--- config.mk ---
export PLATFORM = asap7
export DESIGN_NAME = stepper_seq_ctrl
export DESIGN_NICKNAME = d
export VERILOG_FILES = /design/src/rtl/stepper_seq_ctrl.sv
export SDC_FILE = /design/constraint.sdc
export NUM_CORES = 1
export LEC_CHECK = 0
export ABC_AREA = 1
export ABC_CLOCK_PERIOD_IN_PS = 211
export BUFFER_PORTS_ARGS = -buffer_cell BUFx4_ASAP7_75t_R
export CORE_MARGIN = 1.2
export CORE_UTILIZATION = 35
export CORNER = BC
export CTS_BUF_LIST = BUFx8_ASAP7_75t_R
export DETAILED_ROUTE_END_ITERATION = 10
export GPL_TIMING_DRIVEN = 1
export REMOVE_ABC_BUFFERS = 1
export SETUP_SLACK_MARGIN = 50.0
export SYNTH_ARGS = -nofsm -noshare
export SYNTH_HDL_FRONTEND = slang
export SYNTH_SLANG_ARGS = --single-unit
--- constraint.sdc ---
# times in ps, capacitances in fF
create_clock -name clk -period 211 [get_ports clk]
set_input_delay 10.55 -clock clk [delete_from_list [all_inputs] [get_ports clk]]
set_output_delay 10.55 -clock clk [all_outputs]
set_load 1 [all_outputs]
--- src/rtl/stepper_seq_ctrl.sv ---
// stepper_seq_ctrl
//   Four-coil unipolar stepper sequencer. Takes move commands (direction,
//   mode, step count, step period) over a valid/ready handshake. It times the
//   steps internally and drives wave, two-phase or half-step coil patterns.
//   It also tracks a signed absolute position in half-step units.
//
// Ports
//   clk, rst           clock (rising edge), asynchronous active-high reset
//   cmd_valid/ready    command handshake; ready only while idle
//   cmd_dir            1 = forward (index +), 0 = reverse
//   cmd_mode           00/11 half-step, 01 wave, 10 two-phase
//   cmd_steps          steps to execute (0 = no motion, done still pulses)
//   cmd_period         clocks per step (0 behaves as 1)
//   abort              ends a running move at the next edge, no step taken
//   hold_en            keep the last pattern energised while idle
//   coil_out           registered coil drive {A,B,C,D}
//   busy               high while a move runs
//   done               one-cycle pulse at the end of a move
//   aborted            the last move was ended by abort (held until next accept)
//   position           signed position, wraps at POS_W bits
module stepper_seq_ctrl #(
    parameter int CNT_W = 16,
    parameter int DIV_W = 20,
    parameter int POS_W = 24
) (
    input  logic             clk,
    input  logic             rst,
    input  logic             cmd_valid,
    output logic             cmd_ready,
    input  logic             cmd_dir,
    input  logic [1:0]       cmd_mode,
    input  logic [CNT_W-1:0] cmd_steps,
    input  logic [DIV_W-1:0] cmd_period,
    input  logic             abort,
    input  logic             hold_en,
    output logic [3:0]       coil_out,
    output logic             busy,
    output logic             done,
    output logic             aborted,
    output logic [POS_W-1:0] position
);

    typedef enum logic {ST_IDLE = 1'b0, ST_RUN = 1'b1} state_t;

    state_t             state_q, state_d;
    logic [2:0]         idx_q, idx_d;
    logic [POS_W-1:0]   pos_q, pos_d;
    logic [CNT_W-1:0]   rem_q, rem_d;
    logic [DIV_W-1:0]   div_q, div_d;
    logic [DIV_W-1:0]   per_q, per_d;
    logic               dir_q, dir_d;
    logic               full_q, full_d;     // full-step modes move two table entries
    logic [3:0]         coil_q, coil_d;
    logic               busy_q, busy_d;
    logic               done_q, done_d;
    logic               aborted_q, aborted_d;

    logic               accept;
    logic [2:0]         step_amt;
    logic [POS_W-1:0]   pos_amt;

    // Even entries energise one coil, odd entries two adjacent coils.
    function automatic logic [3:0] pattern(input logic [2:0] i);
        case (i)
            3'd0:    pattern = 4'b1000;
            3'd1:    pattern = 4'b1100;
            3'd2:    pattern = 4'b0100;
            3'd3:    pattern = 4'b0110;
            3'd4:    pattern = 4'b0010;
            3'd5:    pattern = 4'b0011;
            3'd6:    pattern = 4'b0001;
            default: pattern = 4'b1001;
        endcase
    endfunction

    always_comb begin
        accept    = cmd_valid && (state_q == ST_IDLE);
        step_amt  = full_q ? 3'd2 : 3'd1;
        pos_amt   = full_q ? POS_W'(2) : POS_W'(1);

        state_d   = state_q;
        idx_d     = idx_q;
        pos_d     = pos_q;
        rem_d     = rem_q;
        div_d     = div_q;
        per_d     = per_q;
        dir_d     = dir_q;
        full_d    = full_q;
        aborted_d = aborted_q;
        done_d    = 1'b0;

        case (state_q)
            ST_IDLE: begin
                if (accept) begin
                    dir_d     = cmd_dir;
                    full_d    = (cmd_mode == 2'b01) || (cmd_mode == 2'b10);
                    rem_d     = cmd_steps;
                    per_d     = (cmd_period == '0) ? DIV_W'(1) : cmd_period;
                    div_d     = per_d;
                    aborted_d = 1'b0;
                    // Snap onto the even (wave) or odd (two-phase) entries;
                    // this is alignment only and does not count as a step.
                    if (cmd_mode == 2'b01)
                        idx_d = {idx_q[2:1], 1'b0};
                    else if (cmd_mode == 2'b10)
                        idx_d = {idx_q[2:1], 1'b1};
                    if (cmd_steps == '0)
                        done_d = 1'b1;
                    else
                        state_d = ST_RUN;
                end
            end
            default: begin
                // Abort takes priority over a step landing on the same edge.
                if (abort) begin
                    state_d   = ST_IDLE;
                    done_d    = 1'b1;
                    aborted_d = 1'b1;
                end else if (div_q == DIV_W'(1)) begin
                    idx_d = dir_q ? (idx_q + step_amt) : (idx_q - step_amt);
                    pos_d = dir_q ? (pos_q + pos_amt) : (pos_q - pos_amt);
                    rem_d = rem_q - CNT_W'(1);
                    div_d = per_q;
                    if (rem_q == CNT_W'(1)) begin
                        state_d = ST_IDLE;
                        done_d  = 1'b1;
                    end
                end else begin
                    div_d = div_q - DIV_W'(1);
                end
            end
        endcase

        // Built from the current index, so the pattern trails an index change by one clock.
        coil_d = ((state_q == ST_RUN) || hold_en) ? pattern(idx_q) : 4'b0000;
        busy_d = (state_d == ST_RUN);
    end

    always_ff @(posedge clk or posedge rst) begin
        if (rst) begin
            state_q   <= ST_IDLE;
            idx_q     <= '0;
            pos_q     <= '0;
            rem_q     <= '0;
            div_q     <= '0;
            per_q     <= '0;
            dir_q     <= 1'b0;
            full_q    <= 1'b0;
            coil_q    <= 4'b0000;
            busy_q    <= 1'b0;
            done_q    <= 1'b0;
            aborted_q <= 1'b0;
        end else begin
            state_q   <= state_d;
            idx_q     <= idx_d;
            pos_q     <= pos_d;
            rem_q     <= rem_d;
            div_q     <= div_d;
            per_q     <= per_d;
            dir_q     <= dir_d;
            full_q    <= full_d;
            coil_q    <= coil_d;
            busy_q    <= busy_d;
            done_q    <= done_d;
            aborted_q <= aborted_d;
        end
    end

    assign cmd_ready = (state_q == ST_IDLE) && !rst;
    assign coil_out  = coil_q;
    assign busy      = busy_q;
    assign done      = done_q;
    assign aborted   = aborted_q;
    assign position  = pos_q;

endmodule

# Word-level counts from Yosys, hierarchy flattened
# Index checks and enable logic that the tools add are counted.
[op_classes]
addsub = 6
eq_ne = 13
muxes = 36
bitwise_logic = 2
reduce_logical = 16
[op_table]
columns = ["cell", "count"]
rows = [
  ["two-way mux 20 bit", 5],
  ["two-way mux 16 bit", 4],
  ["one-hot mux 4 bit (7 select lines)", 1],
  ["adder 24 x 2 -> 24 bit", 1],
  ["two-way mux 24 bit", 1],
  ["subtractor 24 x 2 -> 24 bit", 1],
  ["equality test 20 x 1 -> 1 bit, second input constant", 1],
  ["zero test 20 bit", 1],
  ["subtractor 20 x 1 -> 20 bit, second input constant", 1],
  ["two-way mux 1 bit", 18],
  ["equality test 16 x 1 -> 1 bit, second input constant", 1],
  ["zero test 16 bit", 1],
  ["subtractor 16 x 1 -> 16 bit, second input constant", 1],
  ["two-way mux 3 bit", 4],
  ["equality test 3 bit, second input constant", 3],
  ["equality test 3 x 2 -> 1 bit, second input constant", 2],
  ["AND reduction 2 bit", 3],
  ["AND reduction 3 bit", 2],
  ["two-way mux 2 bit", 2],
  ["two-way mux 4 bit", 1],
  ["inequality test 2 bit, second input constant", 2],
  ["AND reduction 4 bit", 1],
  ["adder 3 x 2 -> 3 bit", 1],
  ["equality test 3 x 1 -> 1 bit, second input constant", 1],
  ["11 further kinds", 14],
]
[word_totals]
register_bits = 92
inputBits = 44
out_inout_bits = 32
word_cells = 85

# Depth between registers and ports, before layout
# Gate-level depths: netlist of run 1.
[depth]
depth_word = 6
mapped_depth = 12
mapped_depth_nobuf = 12

# Worst setup path before layout of run 1
# Ideal clock, no wire load.
[synth_timing]
kind = "register to register"
start = "register div_q[4]"
end = "register rem_q[0]"
setup_time_ps = 14.7
arrival_time_ps = 229.5
required_ps = 196.3
setup_slack_ps = -33.2
path_stages_with_launch = 11
path_buffers = 1
period_less_slack_ps = 244.2
path_cell_list = "DFFASRHQNx1 > NAND2x1 > NOR2x1 > NAND2x1 > OR2x2 > NOR2x2 > NAND2x2 > NOR2x2 > NOR2x2 > BUFx3 > OA21x2"
[synth_between]
elab_chain_len = 3
[synth_rtl]
columns = ["item", "line_no", "source"]
rows = [
  ["from (decl)", "49", "logic [DIV_W-1:0] div_q, div_d;"],
  ["from (signal assigned)", "158", "div_q <= div_d;"],
  ["equality test 20 x 1 -> 1 bit", "119", "end else if (div_q == DIV_W'(1)) begin"],
  ["inequality test 2 x 1 -> 1 bit (no line)", "n/a", ""],
  ["AND reduction 3 bit (no line)", "n/a", ""],
  ["to (signal assigned)", "157", "rem_q <= rem_d;"],
  ["to (decl)", "48", "logic [CNT_W-1:0] rem_q, rem_d;"],
]
# Every way passes these cells.
# A chain may end at the register's enable or synchronous reset.

# Worst setup path in the final report of run 1
[layout_timing]
start = "register dir_q"
end = "register pos_q[14] (netlist: position[14])"
[layout_between]
elab_chain_len = 1
[layout_rtl]
columns = ["item", "line_no", "source"]
rows = [
  ["from (decl)", "51", "logic dir_q, dir_d;"],
  ["from (signal assigned)", "160", "dir_q <= dir_d;"],
  ["two-way mux 24 bit", "121", "pos_d = dir_q ? (pos_q + pos_amt) : (pos_q - pos_amt);"],
  ["to (signal assigned)", "156", "pos_q <= pos_d;"],
  ["to (decl)", "47", "logic [POS_W-1:0] pos_q, pos_d;"],
]
# Every way passes these cells.

==> flow_summary.json, run 1 <==
{
  "status": "finished, violations left",
  "violations": "negative setup slack",
  "wl_um": 2490,
  "cts_tree": "built",
  "slew_headroom_pct": 68.9,
  "hold_viol_final": 0,
  "drt_iter0_drc": 85,
  "yosysTopAreaCellShare_pct": 33.3,
  "die_w_um": 19.7,
  "wl_m2_um": 990,
  "wire_per_inst_um": 1.90,
  "port_buffers": 75,
  "tightest_slew_ps": 99.7,
  "clock_skew_ps": 4.04,
  "ys_seq_elements": 92,
  "hold_path.class": "in -> async",
  "fin_ws_ps": -17.8,
  "post-route-util_pct": 49.2,
  "place_ws_ps": -14.9,
  "ys_types": 34,
  "cts.path.max_buffers": 2,
  "m4_length_um": 171,
  "fin_crit_sh_pct": 108,
  "root_buffer": "BUFx8",
  "tns_ps": -471,
  "die_y_um": 19.7,
  "finalNetCount": 1230,
  "fmax_ghz": 4.37,
  "power_leakage_nw": 87.3,
  "maxCapViolations": 0,
  "clk_latency_ps": 44,
  "critPathMaxFanout": 6,
  "p_per_area_nw_per_um2": 22200,
  "period_minus_slack_ps": 229,
  "crit_type": "reg -> reg",
  "htreeDepth": 3,
  "ys_top_cells_by_area": "DFFASRHQNx1 (33%), XOR2x2 (8.4%), NAND2x1 (7.9%)",
  "yosysWarnings": 1,
  "synthesis.instances": 819,
  "worst_ir_drop_vdd_uv": 5670,
  "via_count": 8340,
  "cp_cell_sequence": "BUFx6f > BUFx12f > BUFx12f > XOR2x2 > NOR2x1 > NAND3x1 > NAND2x1 > AOI21x1 > XOR2x2 > AO21x1",
  "grt_usage_pct": 7.90,
  "wl_m3_um": 1280,
  "syn_area_per_cell_um2": 0.128,
  "drive_above_1_share_pct": 42.4,
  "cts.sinks": 92,
  "grt_pass1_wl_um": 3950,
  "holdWs_ps": 0.782,
  "dp.cells": 1205,
  "ant_nets": 0,
  "drv_slew": 0,
  "cts_buffers": 9,
  "design.die.area_um2": 388,
  "final_cell_mix": "BUFx3 (130), INVx1 (96), DFFASRHQNx1 (92), TIEHIx1 (92), AO21x1 (83)",
  "fillCellCount": 1573,
  "setup_violations": 42,
  "gr-total-overflow": 0,
  "ios": 76,
  "clk_pin_slew_worst_paths_ps": 16,
  "hpwlAfterDp_um": 1850,
  "firstDrtPassIters": 3,
  "core_um2": 293,
  "via_per_inst": 6.34,
  "slowest_stage": "DFFASRHQNx1",
  "antennaDiodeCount": 0,
  "regToRegSetupSlack_ps": -18,
  "layout_commonest_cell": "BUFx3",
  "cp.required_ps": 240,
  "grt_pass1_vias": 7864,
  "drc_errors": 0,
  "start_util_pct": 35.8,
  "gp_congestion": 0.542,
  "start_kind": "register",
  "cpPeakStageDelay_ps": 44,
  "areaGrowthSynthToFinish_pct": 37.6,
  "yosysTopAreaCell": "DFFASRHQNx1",
  "rsz0062_at_grt": "true",
  "endpoint_kind": "register",
  "syn-cell-area_um2": 105,
  "std_cell_rows": 63,
  "cp.arrival_ps": 258,
  "layout.cells.non_filler": 1315,
  "seq_area_frac_synth_pct": 33.3,
  "grt_max_degree": 32
}
## metal layers
metal / vias up / part of all wire, % / track usage [%]
M1: 3297 / - / -
M5: 0 / 2.0 / 1.31
M2: 4669 / 40 / 18.4
M3: 326 / 51 / 16.8
M4: 48 / 6.9 / 1.64
M6: 0 / 0 / 0
M7: - / 0 / 0
## flip-flops by register name, indices dropped and copies added, names as in the netlist
| signal | cells |
|---|---|
| aborted | 1 |
| full_q | 1 |
| coil_out | 4 |
| idx_q | 3 |
| div_q | 20 |
| done | 1 |
| position | 24 |
| dir_q | 1 |
| per_q | 20 |
| busy | 1 |
| rem_q | 16 |
## worst max-delay path, delay by kind of cell, from the launching register on
kind	cells	cell delay (ps)
DFF	1	44
and+or+nand+nor	3	39
buffers and inverters	3	50
AOI/OAI and AO/OA	2	27
xor gates and xnor gates	2	52
## what timing repair did
item | CTS | global route
hold buffers | 49 | 1
endpoints found under the hold margin | 72 | 1
cloned | 7 | 0
pin swaps | 37 | 37
setup buffers | 28 | 9
gates resized for setup | 64 | 37
endpoints found under the setup margin | 86 | 71
## power by group
group	internal [W]	switching, W	total [W]	leakage [nW]
Clock	0.000224	0.000289	0.000513	2.01
Sequential	0.000726	0.0000929	0.000819	10.6
Combinational	0.000982	0.000890	0.00187	74.7
## path summary, 6_finish.rpt
path                             start            to  cells after the start
max                              dir_q  position[14]                     10
max in group asynchronous          rst     div_q[13]                      4
min reg2reg                  per_q[10]     per_q[10]                      2
max reg2reg                      dir_q  position[14]                     10
min in group clk           cmd_mode[0]        full_q                      3
min                                rst      rem_q[9]                      3
## synthesized netlist by cell type
| master | count |
|---|---|
| INVx1 | 109 |
| NAND2x1 | 95 |
| DFFASRHQNx1 | 92 |
| AO21x1 | 86 |
| NOR2x1 | 83 |
| XOR2x2 | 55 |
| AOI21x1 | 49 |
| OAI21x1 | 49 |
| OA21x2 | 34 |
| AND2x2 | 26 |
| BUFx2 | 23 |
| AND3x1 | 20 |
| XNOR2x2 | 16 |
| OR4x1 | 12 |
| OAI22x1 | 11 |
| BUFx3 | 8 |
| AND4x1 | 6 |
| OA211x2 | 6 |
| NAND3x1 | 5 |
| NOR3x1 | 5 |
| OR2x2 | 4 |
| AO22x1 | 3 |
| AOI22x1 | 3 |
| NOR2x2 | 3 |
| OR5x1 | 3 |
| FAx1 | 2 |
| INVx2 | 2 |
| NAND2x2 | 2 |
| OA22x2 | 2 |
| AND5x1 | 1 |
| AOI211x1 | 1 |
| BUFx4f | 1 |
| OR3x1 | 1 |
| TIEHIx1 | 1 |
## stage by stage
step                      total power, W  cell area [um^2]
final                            0.00320               144
after global routing             0.00332               144
after CTS                        0.00316               142
after detailed placement         0.00251               129
after global placement           0.00251               129
after floorplan                  0.00210               106
## logic make-up (layout without fill, tap and decap cells)
group	count (synthesis)	count (layout)	synth area share, %
DFF	92	92	33.3
AOI/OAI and AO/OA	244	244	24.8
xor gates and xnor gates	71	71	10.9
adders and majority gates	2	2	0.390
other	1	92	0.0417
buffers and inverters	143	422	7.04
and+or+nand+nor	266	266	23.5
## layout make-up
cell class	instances	area, um^2	share of cell area [%]
clock buffer	9	1.57	1.09
inverter	111	5.25	3.64
timing repair buffer	295	29.1	20.2
sequential	92	34.9	24.2
tie	92	4.02	2.79
tap	126	3.67	2.55
multi-input combinational	583	64.4	44.6
clock inverter	7	1.37	0.950
Note: power is estimated with default switching activity, not from simulation.
==> run 2, diff against run 1 <==
--- a/config.mk
+++ b/config.mk
@@ -5,8 +5,7 @@
 export SDC_FILE = /design/constraint.sdc
 export NUM_CORES = 1
 export LEC_CHECK = 0
-export ABC_AREA = 1
-export ABC_CLOCK_PERIOD_IN_PS = 211
+export ABC_CLOCK_PERIOD_IN_PS = 230
 export BUFFER_PORTS_ARGS = -buffer_cell BUFx4_ASAP7_75t_R
 export CORE_MARGIN = 1.2
 export CORE_UTILIZATION = 35
==> constraint.sdc (replaced) <==
# times in ps, capacitances in fF
create_clock -name clk -period 230 [get_ports clk]
set_input_delay 11.5 -clock clk [delete_from_list [all_inputs] [get_ports clk]]
set_output_delay 11.5 -clock clk [all_outputs]
set_load 1 [all_outputs]
==> run 2 against run 1 <==
The flow still finishes with violations (negative setup slack). Worst setup slack lost 24 ps. Hold slack better by 0.46 ps. Sequential share of layout area increased by 1.9 points. Critical path depth is 2 higher. Highest routed layer unchanged.
==> flow_summary.json, run 2 <==
{
  "status": "finished, violations left",
  "violations": "negative setup slack",
  "largest_register_ffs": 24,
  "cts_buffers": 9,
  "wire_per_inst_um": 2.01,
  "placed_area_um2": 118,
  "slowest_stage": "DFFASRHQNx1",
  "start_util_pct": 35.8,
  "use_m2_pct": 17.8,
  "std_cell_rows": 60,
  "grt_usage_pct": 8.01,
  "period_minus_slack_ps": 272,
  "firstDrtPassIters": 4,
  "place_ws_ps": -44.5,
  "ios": 76,
  "drt_iter0_drc": 209,
  "gp_congestion": 0.565,
  "antennaDiodeCount": 0,
  "setup_violations": 42,
  "worstRegToRegCells": 12,
  "synthesis.instances": 723,
  "finalNetCount": 1125,
  "design.die.area_um2": 358,
  "cp_cell_sequence": "INVx1 > AND2x2 > INVx2 > FAx1 > AND4x1 > OR2x2 > AO221x1 > AO21x2 > NOR2x1 > AO21x1 > AND2x2 > XNOR2x2",
  "wl_um": 2420,
  "m4_length_um": 185,
  "die_y_um": 18.9,
  "hold_viol_final": 0,
  "root_buffer": "BUFx8",
  "layout_commonest_cell": "BUFx3",
  "ant_nets": 0,
  "fin_crit_sh_pct": 118,
  "clk_latency_ps": 45,
  "grt_pass1_vias": 7498,
  "synth_commonest_cells": "DFFASRHQNx1 (92), INVx1 (76), AO21x1 (66), BUFx2 (48), NAND2x1 (47)",
  "hold_depth": 3,
  "p_per_area_nw_per_um2": 18000,
  "core_um2": 267,
  "cp.required_ps": 260,
  "fin_ws_ps": -42.1,
  "yosysTopAreaCell": "DFFASRHQNx1",
  "critPathBufInv": 2,
  "cts_tree": "built",
  "start_kind": "register",
  "synthArstFlopShare_pct": 100,
  "tightest_slew_ps": 209,
  "grt_max_degree": 63,
  "wl_m2_um": 896,
  "worst_ir_drop_vdd_uv": 6280,
  "r2r_start": "dir_q",
  "crit_type": "reg -> reg",
  "cts.sinks": 92,
  "post-route-util_pct": 50.2,
  "htreeDepth": 3,
  "hpwlAfterDp_um": 1670,
  "ys_seq_elements": 92,
  "use_m4_pct": 1.87,
  "fmax_ghz": 3.68,
  "clk_pin_slew_worst_paths_ps": 15,
  "yosysTopAreaCellShare_pct": 36.5,
  "grt_pass1_wl_um": 3770,
  "slew_headroom_pct": 34.8,
  "hold_path.class": "in -> reg",
  "crit_family": "simple AND/OR/NAND/NOR gates",
  "cp.arrival_ps": 302,
  "wl_m3_um": 1280,
  "ys_top_cells_by_area": "DFFASRHQNx1 (37%), AO21x1 (6.0%), XNOR2x2 (5.2%)",
  "yosysWarnings": 1,
  "cts.path.max_buffers": 2,
  "rsz0062_at_grt": "true",
  "cpPeakStageDelay_ps": 44,
  "via_per_inst": 6.75,
  "top_usage_layer": "M2",
  "synth_flop_cell": "DFFASRHQNx1",
  "syn_area_per_cell_um2": 0.132,
  "die_w_um": 18.9,
  "min_from": "abort",
  "port_buffers": 75,
  "endpoint_kind": "register",
  "use_m3_pct": 17.5,
  "stdcell_area_um2": 134,
  "syn-cell-area_um2": 95.5,
  "regToRegSetupSlack_ps": -42,
  "drive_above_1_share_pct": 47.1,
  "drv_slew": 0,
  "areaGrowthSynthToFinish_pct": 40.2,
  "cp.depth": 12,
  "seq_area_frac_synth_pct": 36.5,
  "critPathMaxFanout": 5,
  "gr-total-overflow": 0,
  "clock_skew_ps": 4.77,
  "ys_types": 40,
  "via_count": 8126,
  "critPathLaunch": "dir_q",
  "maxCapViolations": 0,
  "final_cell_mix": "BUFx3 (123), DFFASRHQNx1 (92), TIEHIx1 (92)",
  "cpMostUsedCell": "AND2x2",
  "power_leakage_nw": 86.4,
  "drc_errors": 0,
  "yosysMostFrequentCell": "DFFASRHQNx1",
  "holdWs_ps": 1.24,
  "tns_ps": -572
}
-- run 2: what timing repair did --
item                                    4_1_cts  5_1_grt
hold endpoints to repair                     52        4
setup buffers                                30       16
gates cloned                                  5        3
endpoints found under the setup margin       77       80
pin swaps                                    69       32
gates resized for setup                      77       18
hold buffers                                 56        3
-- run 2: cell type report --
cell class	count	area (um^2)
Clock buffer	9	1.57
Sequential cell	92	34.9
Clock inverter	7	1.36
Inverter	76	3.43
Tap cell	120	3.50
Tie cell	92	4.02
Timing Repair Buffer	307	30.1
Fill cell	1413	133
Multi-Input combinational cell	501	54.9
-- run 2: layer usage --
| metal | vias to the layer above | part of all wire (%) |
|---|---|---|
| M3 | 396 | 53 |
| M2 | 4534 | 37 |
| M7 | - | 0 |
| M6 | 0 | 0 |
| M5 | 0 | 2.4 |
| M4 | 48 | 7.6 |
| M1 | 3148 | - |
-- run 2: path summary, 6_finish.rpt --
path                                endpoint
worst min-delay path                 aborted
worst min register to register      rem_q[3]
worst max register to register  position[18]
worst max-delay path            position[18]
min in group asynchronous          rem_q[10]
max in group asynchronous           div_q[6]
-- run 2: cells by family (layout without fill, tap and decap cells) --
kind of cell	count (synthesis)	in the layout	synth area share [%]
AO/OA/AOI/OAI	210	210	24.0
XOR/XNOR	37	37	6.23
adder cells (fa/ha/maj)	2	2	0.428
buffers and inverters	130	399	7.85
flip-flops	92	92	36.5
other	1	92	0.0458
AND/OR/NAND/NOR	251	252	24.9
-- run 2: per-stage QoR --
stage	power, W	std cells
after global routing	0.00249	1204
after CTS	0.00238	1182
final	0.00241	1204
after floorplan	0.00156	760
after global placement	0.00181	1075
after detailed placement	0.00181	1075
-- run 2: tightest hold or removal path, delay by kind of cell --
family,cells,cell delay [ps]
AOI/OAI and AO/OA,2,28
buffers and inverters,1,17
-- run 2: where the power goes --
group | switching [W] | internal (W) | total [W]
Combinational | 0.000512 | 0.000619 | 0.00113
Sequential | 0.000109 | 0.000708 | 0.000817
Clock | 0.000262 | 0.000205 | 0.000467
